[src/rtl/led_frame_ctrl.sv]
// Purpose : double-buffered LED frame scheduler; I2C write bytes in, encoder byte stream out.
// Latency : STOP at clk N -> tx_valid_o from N+2; frame_done_o LATCH_CYCLES clks after last byte accepted.
// Backpressure: tx_ready_i low holds tx_data_o stable indefinitely; rx side is never stalled (bytes dropped past NBYTES).
// Ports:
//   clk, reset (async active-low)
//   rx_start_i / rx_valid_i / rx_data_i / rx_stop_i : byte-receiver pulses
//   tx_data_o / tx_valid_o / tx_ready_i / tx_last_o : encoder valid/ready stream
//   busy_o, frame_done_o, overflow_o                : status
module led_frame_ctrl #(
    parameter int LED_CNT       = 3,
    parameter int BYTES_PER_LED = 3,
    parameter int LATCH_CYCLES  = 2500
) (
    input  logic       clk,
    input  logic       reset,
    input  logic       rx_start_i,
    input  logic       rx_valid_i,
    input  logic [7:0] rx_data_i,
    input  logic       rx_stop_i,
    output logic [7:0] tx_data_o,
    output logic       tx_valid_o,
    input  logic       tx_ready_i,
    output logic       tx_last_o,
    output logic       busy_o,
    output logic       frame_done_o,
    output logic       overflow_o
);

    localparam int NBYTES = LED_CNT * BYTES_PER_LED;
    localparam int PTR_W  = $clog2(NBYTES + 1);
    localparam int IDX_W  = (NBYTES > 1) ? $clog2(NBYTES) : 1;
    localparam int CNT_W  = (LATCH_CYCLES > 1) ? $clog2(LATCH_CYCLES + 1) : 1;

    localparam logic [PTR_W-1:0] NB_P     = PTR_W'(NBYTES);
    localparam logic [PTR_W-1:0] LAST_P   = PTR_W'(NBYTES - 1);
    localparam logic [CNT_W-1:0] CNT_INIT = CNT_W'(LATCH_CYCLES - 1);

    typedef enum logic [1:0] {
        IDLE   = 2'd0,
        STREAM = 2'd1,
        LATCH  = 2'd2
    } state_t;

    state_t           state;
    logic [7:0]       mem [2][NBYTES];
    logic [PTR_W-1:0] wr_ptr;
    logic [PTR_W-1:0] rd_ptr;
    logic [CNT_W-1:0] cnt;
    logic             disp_bank;
    logic             pending;

    // Write-side next-state: a start in the same cycle as a byte rebases the byte to index 0.
    logic [PTR_W-1:0] base_ptr;
    logic [PTR_W-1:0] next_ptr;
    logic             wr_en;
    logic             ovf_hit;
    logic             commit;

    always_comb begin
        base_ptr = rx_start_i ? '0 : wr_ptr;
        wr_en    = rx_valid_i && (base_ptr < NB_P);
        ovf_hit  = rx_valid_i && (base_ptr >= NB_P);
        next_ptr = wr_en ? base_ptr + 1'b1 : base_ptr;
        // A STOP only commits if the transaction delivered at least one byte.
        commit   = rx_stop_i && (next_ptr != '0);
    end

    // Write side always fills the bank that is not on display.
    always_ff @(posedge clk or negedge reset) begin
        if (!reset) begin
            wr_ptr     <= '0;
            overflow_o <= 1'b0;
            for (int b = 0; b < 2; b++) begin
                for (int i = 0; i < NBYTES; i++) begin
                    mem[b][i] <= 8'h00;
                end
            end
        end else begin
            wr_ptr <= next_ptr;
            if (rx_start_i) begin
                overflow_o <= 1'b0;
            end
            if (ovf_hit) begin
                overflow_o <= 1'b1;
            end
            if (wr_en) begin
                mem[~disp_bank][base_ptr[IDX_W-1:0]] <= rx_data_i;
            end
        end
    end

    // Frame FSM. A commit arriving mid-stream only sets pending; the swap waits for IDLE.
    always_ff @(posedge clk or negedge reset) begin
        if (!reset) begin
            state     <= IDLE;
            rd_ptr    <= '0;
            cnt       <= '0;
            disp_bank <= 1'b0;
            pending   <= 1'b0;
        end else begin
            case (state)
                IDLE: begin
                    if (pending) begin
                        disp_bank <= ~disp_bank;
                        rd_ptr    <= '0;
                        pending   <= 1'b0;
                        state     <= STREAM;
                    end
                end
                STREAM: begin
                    if (tx_ready_i) begin
                        if (rd_ptr == LAST_P) begin
                            cnt   <= CNT_INIT;
                            state <= LATCH;
                        end else begin
                            rd_ptr <= rd_ptr + 1'b1;
                        end
                    end
                end
                LATCH: begin
                    if (cnt == '0) begin
                        state <= IDLE;
                    end else begin
                        cnt <= cnt - 1'b1;
                    end
                end
                default: state <= IDLE;
            endcase
            // A new commit outranks the clear from a swap in the same cycle.
            if (commit) begin
                pending <= 1'b1;
            end
        end
    end

    // Outputs decode registered state only; reset forces all of them to zero.
    always_comb begin
        tx_valid_o   = (state == STREAM);
        tx_data_o    = (state == STREAM) ? mem[disp_bank][rd_ptr[IDX_W-1:0]] : 8'h00;
        tx_last_o    = (state == STREAM) && (rd_ptr == LAST_P);
        frame_done_o = (state == LATCH) && (cnt == '0);
        busy_o       = (state != IDLE) || pending;
    end

endmodule

[config.mk]
export PLATFORM = asap7
export DESIGN_NAME = led_frame_ctrl
export DESIGN_NICKNAME = d
export VERILOG_FILES = /design/src/rtl/led_frame_ctrl.sv
export SDC_FILE = /design/constraint.sdc
export NUM_CORES = 1
export LEC_CHECK = 0
export BUFFER_PORTS_ARGS = -buffer_cell BUFx4_ASAP7_75t_R
export CAP_MARGIN = 15
export CORE_UTILIZATION = 55
export CORNER = BC
export DETAILED_ROUTE_END_ITERATION = 6
export PLACE_DENSITY = 0.74
export SKIP_CTS_REPAIR_TIMING = 1
export SLEW_MARGIN = 10
export SYNTH_ARGS = -nofsm -noshare
export SYNTH_HDL_FRONTEND = slang
export SYNTH_SLANG_ARGS = --single-unit
[constraint.sdc]
# times in ps, capacitances in fF
create_clock -name clk -period 245 [get_ports clk]
set_input_delay 12.25 -clock clk [delete_from_list [all_inputs] [get_ports clk]]
set_output_delay 12.25 -clock clk [all_outputs]
set_load 2 [all_outputs]
Yosys cells after proc, flatten, opt, wreduce, memory -nomap -nowiden. Index checks and enable logic that the tools add are counted.

Register bits: 169. Output and inout bits: 13. Logic and storage cells: 101.

Magnitude comparators: 8. Multiplexer cells: 31. Add/sub/neg operators: 3. Reduce and logical (&&, ||, !) cells: 20. Bitwise gates (word level): 5. Eq/ne operators: 9.

Operators with widths (number): two-way mux 72 bit (4); bitwise mux 144 bit (1); demux 72 bit (select 1 bit) (1); two-way mux 12 bit (3); binary-select mux 8 bit (select 4 bit) (1); demux 8 bit (select 4 bit) (1); two-way mux 8 bit (4); one-hot mux 12 bit (2 select lines) (1); two-way mux 4 bit (5); logical NOT 12 bit (1); AND reduction 4 bit (3); subtractor 12 x 1 -> 12 bit, second input constant (1); >= comparator 5 bit, second input constant (2); NOT 4 -> 5 bit (2); nonzero test 2 bit (5); adder 4 x 1 -> 4 bit, second input constant (2); two-way mux 2 bit (4); != test 2 bit, second input constant (4); one-hot mux 4 bit (2 select lines) (1); logical AND 1 bit (7); one-hot mux 2 bit (3 select lines) (1); < comparator 5 x 1 -> 1 bit, second input constant (1); equality test 4 bit, second input constant (1); >= comparator 2 bit, second input constant (2); 13 further kinds (18).

Longest topological paths before layout. Gate-level depths: netlist of run 1.

Depth in word-level cells: 9. Gate-level depth with buffers: 8.

Worst setup path after synthesis of run 1. OpenSTA, ideal clock, no wires.

Path kind: flip-flop to flip-flop. Start point: reg wr_ptr[2]. End point: reg mem[125] (netlist name). Setup slack: 47.7 ps. Setup time: 14.7 ps. Clock period less this slack: 197.3 ps. Cell stages (with the launch flop): 8. Data required time: 230.3 ps. Data arrival time: 182.7 ps. Cell sequence: DFFASRHQNx1 -> INVx1 -> OR3x1 -> OR4x1 -> BUFx6f -> BUFx12f -> NAND2x1 -> OA21x2.

Longest elaborated chain between the ends: 9. Elaborated cells between the ends (all ways): 12. Those cells by class: 3 x order compare; 6 x mux; 1 x bitwise; 2 x reduce/logical.

RTL lines: start, declared (RTL line 46) `logic [PTR_W-1:0] wr_ptr;`; start signal, assigned (RTL line 79) `wr_ptr <= next_ptr;`; two-way mux 4 bit * (RTL line 60) `base_ptr = rx_start_i ? '0 : wr_ptr;`; NOT 4 -> 5 bit (RTL line 87) `mem[~disp_bank][base_ptr[IDX_W-1:0]] <= rx_data_i;`; >= comparator 5 bit (implied by the code) or < comparator 5 x 1 -> 1 bit (tied branches) (RTL line 87); logical AND 1 bit (implied by the code) (RTL line 87); two-way mux 8 bit (implied by the code) (RTL line 87); demux 8 bit (select 4 bit) (RTL line 87); two-way mux 72 bit (implied by the code) (RTL line 87); demux 72 bit (select 1 bit) (RTL line 87); bitwise mux 144 bit (RTL line 87); end signal, assigned by index (RTL line 87); end, declared (RTL line 45) `logic [7:0] mem [2][NBYTES];`.

Every way passes the cells marked *; elsewhere a longest branch is shown, timed or not. A chain may end at the register's enable or synchronous reset.

Final worst setup path of run 1.
Start point: reg disp_bank. End point: out tx_data_o[0].

Longest elaborated chain between the ends: 8.

RTL lines: start, declared (RTL line 49) `logic disp_bank;`; start signal, assigned (RTL line 104) `disp_bank <= ~disp_bank;`; NOT 1 -> 2 bit (implied by the code) (RTL line 139) `tx_data_o = (state == STREAM) ? mem[disp_bank][rd_ptr[IDX_W-1:0]] : 8'h00;`; two-way mux 72 bit (implied by the code) (3 in a row) (RTL line 139); binary-select mux 8 bit (select 4 bit) (RTL line 139); two-way mux 8 bit (implied by the code) (2 in a row) (RTL line 139); two-way mux 8 bit (RTL line 139); end, declared (RTL line 20) `output logic [7:0] tx_data_o,`.

Every way passes these cells. The select of a mux whose other input is x is not followed.

==> results.sh, run 1 <==
export IMPL_chipWidth_um=17.6
export IMPL_critPathMaxFanout=6
export IMPL_period_needed_ps=270
export IMPL_status="complete, but fails checks"
export IMPL_dp_cells=1161
export IMPL_final_cell_mix="DFFASRHQNx1, TIEHIx1, NAND2x1, AO21x1, OA21x2"
export IMPL_start_util_pct=55.8
export IMPL_p_per_area_nw_per_um2=30000
export IMPL_p_leak_nw=87.5
export IMPL_violations="negative setup slack"
export IMPL_dr_pass1_iters=4
export IMPL_worstSetupPathType="flip-flop to primary output"
export IMPL_cp_top_family="buffers and inverters"
export IMPL_slowest_delay_ps=46
export IMPL_tns_ps=-180
export IMPL_coreArea_sq_um=239
export IMPL_tightest_slew_ps=158
export IMPL_drive_above_1_share_pct=31.2
export IMPL_skew_ps=4.66
export IMPL_grt_pass1_vias=7941
export IMPL_wl_m2_mm=1.05
export IMPL_rrSetupSlack_ps=19
export IMPL_fin_ws_ps=-25.2
export IMPL_hpwl_mm=1.74
export IMPL_synth_area_sq_um=134
export IMPL_p_comb_share_pct=46.2
export IMPL_die_h_um=17.6
export IMPL_synth_flop_cell="DFFASRHQNx1"
export IMPL_p_total_mw=4.63
export IMPL_seq_power_share_pct=34.5
export IMPL_ant_nets=0
export IMPL_synth_top_area_cell="DFFASRHQNx1"
export IMPL_synth_cells=898
export IMPL_ir_drop_mv=10.5
export IMPL_max_slew_margin_pct=50.6
export IMPL_yosysTopAreaCellShare_pct=47.9
export IMPL_gr_total_overflow=0
export IMPL_drt_iter0_drc=291
export IMPL_yosysWarnings=1
export IMPL_period_share_pct=110
export IMPL_wl_m3_mm=1.31
export IMPL_cts_root_buf="BUFx4"
export IMPL_async_reset_ff_share_pct=100
export IMPL_place_ws_ps=24.0
export IMPL_routabilityCongestion=0.576
export IMPL_rsz0062_at_grt="yes"
export IMPL_worstSkewPairLatency_ps=64
export IMPL_synth_area_top_cells="DFFASRHQNx1, NAND2x1, AO21x1"
export IMPL_stdcell_count=1251
export IMPL_p_int_mw=2.96
export IMPL_numCtsBuffers=17
export IMPL_post_drt_wl_per_cell_um=2.15
export IMPL_p_sw_mw=1.67
export IMPL_final_util_pct=64.4
export IMPL_startpoint_type="flip-flop"
export IMPL_crit_path_end_kind="primary output"
export IMPL_maxSlewViolCount=0
export IMPL_rr_startpoint="disp_bank"
export IMPL_cts_num_sinks=169
export IMPL_io_buffers=26
export IMPL_multiInputGateArea_sq_um=60.3
export IMPL_nets=1138
export IMPL_routed_wl_mm=2.69
export IMPL_cts_tree="built"
export IMPL_fillCellCount=1229
export IMPL_reg2regPathDepth=7
export IMPL_arrival_ps=258
export IMPL_hold_path_class="primary input to async pin"
export IMPL_hold_viol=0
export IMPL_power_share_switching_pct=36.0
export IMPL_routed_top_layer="M5"
export IMPL_drc=0
export IMPL_regArea_sq_um=64.1
export IMPL_crit_chain="BUFx6f, INVx6, BUFx6f, OA211x2, OR3x1, AND3x1, OR3x1, BUFx4f"
export IMPL_m4WireLength_um=290
export IMPL_ys_types=39
export IMPL_grt_max_degree=48
export IMPL_cts_buffer_depth=2
export IMPL_fmax_mhz=3700
export IMPL_cp_buffers_inverters=4
export IMPL_grt_pass1_wl_mm=4.16
export IMPL_routed_via_density=7.40
export IMPL_cpMaxStageDelayCell="DFFASRHQNx1"
export IMPL_clk_pin_slew_ps=15
export IMPL_cap_violations=0
export IMPL_n_antenna_cell=0
export IMPL_rr_endpoint="mem[129]"
export IMPL_p_clk_share_pct=19.3
export IMPL_htreeDepth=4
export IMPL_finalSetupViolCount=8
export IMPL_num_vias=9254
export IMPL_area_delta_synth_final_pct=15.3
export IMPL_pin_count=27
export IMPL_yosysSeqAreaShare_pct=47.9
export IMPL_fp_row_count=57
export IMPL_syn_avg_cell_area_sq_um=0.149
export IMPL_required_ps=233
export IMPL_dieArea_sq_um=309
export IMPL_grt_usage_pct=10.5
export IMPL_ys_seq_elements=169
==> cells in the mapped netlist, drive strengths merged, types with 3 or more instances <==
cell and count:
OA21 92, AND2 63, OR4 5, AND4 14, AOI211 4, AOI22 21
OR2 14, AO32 9, NOR2 63, AO21 123, AND5 3, DFFASRHQN 169
OA211 17, INV 37, AOI21 5, BUF 76, NAND2 120, XNOR2 6
AND3 17, OR3 16, OAI21 12
==> layout make-up <==
type,count,share of cell area (%)
Inverter,37,1.10
Sequential cell,169,41.6
Clock buffer,18,2.30
Timing Repair Buffer,115,7.49
Multi-Input combinational cell,615,39.2
Tap cell,114,2.16
Tie cell,169,4.80
Clock inverter,14,1.41
==> sequential cells by signal, summed over array words and instances (netlist names) <==
name and count:
cnt 12, overflow_o 1, mem 144, state 2, pending 1, disp_bank 1
wr_ptr 4, rd_ptr 4
==> metrics by stage <==
stage	hold WS [ps]	area, sq um
floorplan	-4.65	141
global placement	24.7	142
detailed placement	25.3	142
CTS	-43.3	148
global route	-0.0511	154
finish	0.122	154
==> cell families (layout without fill, tap and decap cells) <==
family	after synthesis	in the layout	synth area share, %
compound gates	289	289	22.4
xor+xnor	8	8	0.960
buf+inv	113	184	6.98
flops	169	169	47.9
other cells	1	169	0.0327
simple gates	318	318	21.7
==> metal layers <==
layer | global-route usage [%] | up-vias
M7 | 0 | -
M6 | 0 | 0
M5 | 1.77 | 0
M4 | 2.35 | 41
M3 | 20.7 | 639
M2 | 27.0 | 5255
M1 | - | 3319
==> power by group through the flow <==
stage | clock network, mW | registers, mW | logic [mW]
CTS | 0.897 | 1.61 | 1.88
floorplan | 0 | 1.59 | 1.61
global route | 0.927 | 1.61 | 2.22
global placement | 0 | 1.63 | 1.86
finish | 0.893 | 1.60 | 2.14
detailed placement | 0 | 1.63 | 1.88
==> worst max path at each step <==
stage | startpoint | endpoint | slack [ps] | depth (start not counted)
after global routing | disp_bank | tx_data_o[4] | -35 | 8
after detailed placement | rd_ptr[0] | tx_data_o[2] | 24 | 7
after CTS | rd_ptr[0] | tx_data_o[2] | -45 | 7
after floorplan | wr_ptr[2] | mem[125] | 48 | 7
final | disp_bank | tx_data_o[0] | -25 | 8
after global placement | rd_ptr[0] | tx_data_o[2] | 25 | 7
==> tightest hold or removal path, stage by stage <==
cell	delay [ps]
BUFx2	10
BUFx2	11
BUFx2	11
BUFx4	19
BUFx6f	22
No activity file was read; power rests on OpenSTA's default activity.
==> run 2: changes to the inputs <==
CELL_PAD_IN_SITES_DETAIL_PLACEMENT = 1   (was default)
CELL_PAD_IN_SITES_GLOBAL_PLACEMENT = 2   (was default)
CORE_UTILIZATION = 44   (was 55)
PLACE_DENSITY = 0.82   (was 0.74)
clock period = 260 ps   (was 245 ps; I/O delays follow)
==> results.sh, run 2 (synthesis results as in run 1) <==
export IMPL_status="complete, but fails checks"
export IMPL_violations="negative setup slack"
export IMPL_numCtsBuffers=17
export IMPL_area_delta_synth_final_pct=15.4
export IMPL_rr_startpoint="disp_bank"
export IMPL_drc=0
export IMPL_post_drt_wl_per_cell_um=2.42
export IMPL_routabilityCongestion=0.555
export IMPL_reg_top3="mem x144, cnt x12"
export IMPL_grt_pass1_vias=7980
export IMPL_top_register="mem"
export IMPL_final_cell_mix="DFFASRHQNx1, TIEHIx1, NAND2x1, AO21x1, OA21x2"
export IMPL_whs_path_depth=5
export IMPL_routed_wl_mm=3.05
export IMPL_ir_drop_mv=6.22
export IMPL_die_h_um=19.4
export IMPL_multiInputGateArea_sq_um=60.5
export IMPL_coreArea_sq_um=300
export IMPL_n_antenna_cell=0
export IMPL_p_leak_nw=88.2
export IMPL_clk_pin_slew_ps=14
export IMPL_rrSetupSlack_ps=10
export IMPL_cap_violations=0
export IMPL_nets=1130
export IMPL_finalSetupViolCount=8
export IMPL_grt_usage_pct=9.49
export IMPL_tns_ps=-121
export IMPL_p_per_area_nw_per_um2=28800
export IMPL_stdcell_count=1257
export IMPL_cts_buffer_depth=2
export IMPL_fp_row_count=64
export IMPL_max_slew_margin_pct=50.4
export IMPL_hold_path_class="primary input to flip-flop"
export IMPL_grt_pass1_wl_mm=4.54
export IMPL_rr_endpoint="mem[95]"
export IMPL_dr_pass1_iters=3
export IMPL_io_buffers=26
export IMPL_place_area_sq_um=143
export IMPL_p_total_mw=4.44
export IMPL_cts_tree="built"
export IMPL_grt_max_degree=59
export IMPL_gr_total_overflow=0
export IMPL_rsz0062_at_grt="yes"
export IMPL_required_ps=247
export IMPL_maxSlewViolCount=0
export IMPL_htreeDepth=4
export IMPL_period_share_pct=107
export IMPL_fin_ws_ps=-17.6
export IMPL_dp_cells=1175
export IMPL_fmax_mhz=3600
export IMPL_worstSetupPathType="flip-flop to primary output"
export IMPL_cts_root_buf="BUFx4"
export IMPL_drive_above_1_share_pct=30.7
export IMPL_period_needed_ps=278
export IMPL_pin_count=27
export IMPL_ant_nets=0
export IMPL_startpoint_type="flip-flop"
export IMPL_skew_ps=4.26
export IMPL_fillCellCount=1955
export IMPL_final_util_pct=51.3
export IMPL_drt_iter0_drc=205
export IMPL_arrival_ps=265
export IMPL_crit_path_end_kind="primary output"
export IMPL_regArea_sq_um=64.1
export IMPL_dieArea_sq_um=377
export IMPL_hold_viol=0
export IMPL_reg2regPathDepth=9
export IMPL_routed_via_density=7.30
export IMPL_critPathMaxFanout=8
export IMPL_holdCritStartpoint="rx_data_i[3]"
export IMPL_cts_num_sinks=169
export IMPL_chipWidth_um=19.4
export IMPL_largest_reg_flops=144
export IMPL_worstSkewPairLatency_ps=64
export IMPL_hpwl_mm=1.94
export IMPL_final_area_sq_um=154
export IMPL_start_util_pct=44.5
export IMPL_min_to="mem[43]"
export IMPL_num_vias=9180
export IMPL_tightest_slew_ps=159
run 2: worst max-delay path by stage:
stage	depth (start not counted)	startpoint	end
final	9	disp_bank	tx_data_o[7]
after global routing	9	disp_bank	tx_data_o[5]
after CTS	6	rd_ptr[1]	tx_data_o[0]
after detailed placement	6	rd_ptr[1]	tx_data_o[0]
after global placement	6	rd_ptr[1]	tx_data_o[0]
after floorplan	7	wr_ptr[2]	mem[125]
run 2: final cells by class:
| class | instances | area share, % |
|---|---|---|
| inverters | 37 | 1.10 |
| clock buffers | 23 | 3.02 |
| clock inverters | 9 | 0.700 |
| well taps | 128 | 2.42 |
| repair buffers | 107 | 7.19 |
| multi-input cells | 615 | 39.2 |
| tie cells | 169 | 4.79 |
| flip-flops and latches | 169 | 41.5 |
run 2: routing by layer:
metal / wire [um] / vias to the layer above / share of wire [%] / global-route usage (%)
M7: 0 / - / 0 / 0
M6: 0 / 0 / 0 / 0
M5: 41 / 0 / 1.3 / 1.79
M4: 232 / 39 / 7.6 / 1.91
M3: 1480 / 423 / 48 / 18.2
M2: 1300 / 5415 / 42 / 24.7
M1: - / 3303 / - / -
run 2: worst max-delay path, cell delays in order (launching register included):
cell and delay [ps]:
DFFASRHQNx1 43, BUFx6f 19, BUFx12f 17, BUFx4f 18
AND2x2 17, AO21x1 19, AOI22x1 13, AND3x1 20
OR3x1 12, BUFx4 18
run 2: stage by stage:
step	hold WS (ps)	worst slack, ps
6_report	1.79	-17.6
3_3_place_gp	24.5	31.6
4_1_cts	-45.5	-43.4
2_1_floorplan	-3.90	62.7
3_5_place_dp	23.0	27.6
5_1_grt	0.190	-26.4
run 2: report_power, final:
group	switching (mW)	internal (mW)
Clock	0.405	0.525
Sequential	0.210	1.30
Combinational	0.957	1.05
Total	1.57	2.87
==> run 3: changes to the inputs <==
CORE_UTILIZATION = 48   (was 44)
PLACE_DENSITY = 0.88   (was 0.82)
clock period = 350 ps   (was 260 ps; I/O delays follow)
==> results.sh, run 3 (synthesis results as in run 1) <==
export IMPL_largest_reg_flops=144
export IMPL_p_per_area_nw_per_um2=20700
export IMPL_startpoint_type="flip-flop"
export IMPL_reg2regPathDepth=5
export IMPL_drt_iter0_drc=194
export IMPL_hold_path_class="primary input to flip-flop"
export IMPL_arrival_ps=298
export IMPL_routed_via_density=7.46
export IMPL_period_needed_ps=315
export IMPL_crit_path_end_kind="primary output"
export IMPL_worstSkewPairLatency_ps=63
export IMPL_final_cell_mix="DFFASRHQNx1, TIEHIx1, NAND2x1, AO21x1, OA21x2"
export IMPL_grt_pass1_vias=8207
export IMPL_ant_nets=0
export IMPL_whs_path_depth=4
export IMPL_start_util_pct=48.8
export IMPL_nets=1098
export IMPL_dr_pass1_iters=4
export IMPL_critPathMaxFanout=13
export IMPL_p_leak_nw=81.8
export IMPL_final_area_sq_um=148
export IMPL_grt_usage_pct=10.3
export IMPL_dp_cells=1146
export IMPL_drive_above_1_share_pct=28.6
export IMPL_worstSetupPathType="flip-flop to primary output"
export IMPL_skew_ps=4.31
export IMPL_hpwl_mm=1.81
export IMPL_top_register="mem"
export IMPL_fp_row_count=61
export IMPL_io_buffers=26
export IMPL_gr_total_overflow=0
export IMPL_tightest_slew_ps=161
export IMPL_htreeDepth=4
export IMPL_status="complete, no violations"
export IMPL_ir_drop_mv=9.29
export IMPL_area_delta_synth_final_pct=10.9
export IMPL_cts_num_sinks=169
export IMPL_power_share_switching_pct=36.2
export IMPL_routabilityCongestion=0.547
export IMPL_die_h_um=18.7
export IMPL_clk_pin_slew_ps=12
export IMPL_stdcell_count=1218
export IMPL_p_sw_mw=1.11
export IMPL_routed_wl_mm=2.98
export IMPL_max_slew_margin_pct=49.6
export IMPL_maxSlewViolCount=0
export IMPL_period_share_pct=90.1
export IMPL_required_ps=333
export IMPL_reg_top3="mem x144, cnt x12"
export IMPL_num_vias=9092
export IMPL_post_drt_wl_per_cell_um=2.45
export IMPL_cts_root_buf="BUFx4"
export IMPL_rsz0062_at_grt="no"
export IMPL_hold_viol=0
export IMPL_chipWidth_um=18.7
export IMPL_seq_power_share_pct=37.1
export IMPL_cts_tree="built"
export IMPL_p_clk_share_pct=20.4
export IMPL_grt_pass1_wl_mm=4.48
export IMPL_finalSetupViolCount=0
export IMPL_grt_max_degree=76
export IMPL_dieArea_sq_um=349
export IMPL_fillCellCount=1856
export IMPL_pin_count=27
export IMPL_p_total_mw=3.07
export IMPL_p_comb_share_pct=42.5
export IMPL_numCtsBuffers=17
export IMPL_drc=0
export IMPL_cts_buffer_depth=2
export IMPL_p_int_mw=1.96
export IMPL_fmax_mhz=3170
export IMPL_coreArea_sq_um=274
export IMPL_n_antenna_cell=0
export IMPL_tns_ps=0
export IMPL_place_area_sq_um=140
export IMPL_cap_violations=0
## run 3: cell count changes in the layout (fill, tap and decap cells not counted), sizes merged
cell	previous run	this run
INV	45	46
BUF	130	97
CKINVDC	1	0
## run 3: final cells by class
class | count | area [sq um] | share of cell area, %
tie | 169 | 7.39 | 4.99
sequential | 169 | 64.1 | 43.2
tap | 122 | 3.56 | 2.40
timing repair buffer | 75 | 6.52 | 4.40
clock inverter | 9 | 0.787 | 0.531
multi-input combinational | 615 | 60.2 | 40.6
clock buffer | 22 | 4.05 | 2.74
inverter | 37 | 1.63 | 1.10
## run 3: per-layer routing
layer	track usage, %	routed length [um]
M2	25.5	1210
M3	20.8	1470
M4	1.81	244
M5	2.35	58
M6	0	0
M7	0	0
## run 3: per-stage QoR
stage / util [%] / hold WS [ps] / setup WS (ps)
after floorplan: - / 0.597 / 151
after global placement: 51.2 / 37.0 / 98.9
after detailed placement: 51.2 / 37.3 / 99.1
after CTS: 53.0 / -32.6 / 31.7
after global routing: 54.1 / 2.71 / 24.7
final: 54.1 / 5.95 / 34.6
## run 3: worst max-delay path, cell delays in order (launching register included)
cell	delay (ps)
DFFASRHQNx1	63
INVx1	20
AND2x2	38
AO33x2	47
OA21x2	18
OR3x1	21
BUFx4	20
## run 3: power groups by stage
stage | combinational, mW | sequential [mW] | clock, mW
global placement | 1.28 | 1.15 | 0
detailed placement | 1.29 | 1.15 | 0
global route | 1.36 | 1.15 | 0.649
finish | 1.31 | 1.14 | 0.625
CTS | 1.29 | 1.14 | 0.628
floorplan | 1.12 | 1.11 | 0
## run 3: worst paths after layout
path	startpoint	slack (ps)	end
max	rd_ptr[1]	35	tx_data_o[0]
min	rx_data_i[4]	6	mem[36]
max reg2reg	rd_ptr[1]	94	rd_ptr[0]
min reg2reg	cnt[11]	42	cnt[11]
max in group asynchronous	reset	272	mem[31]
min in group asynchronous	reset	14	mem[44]
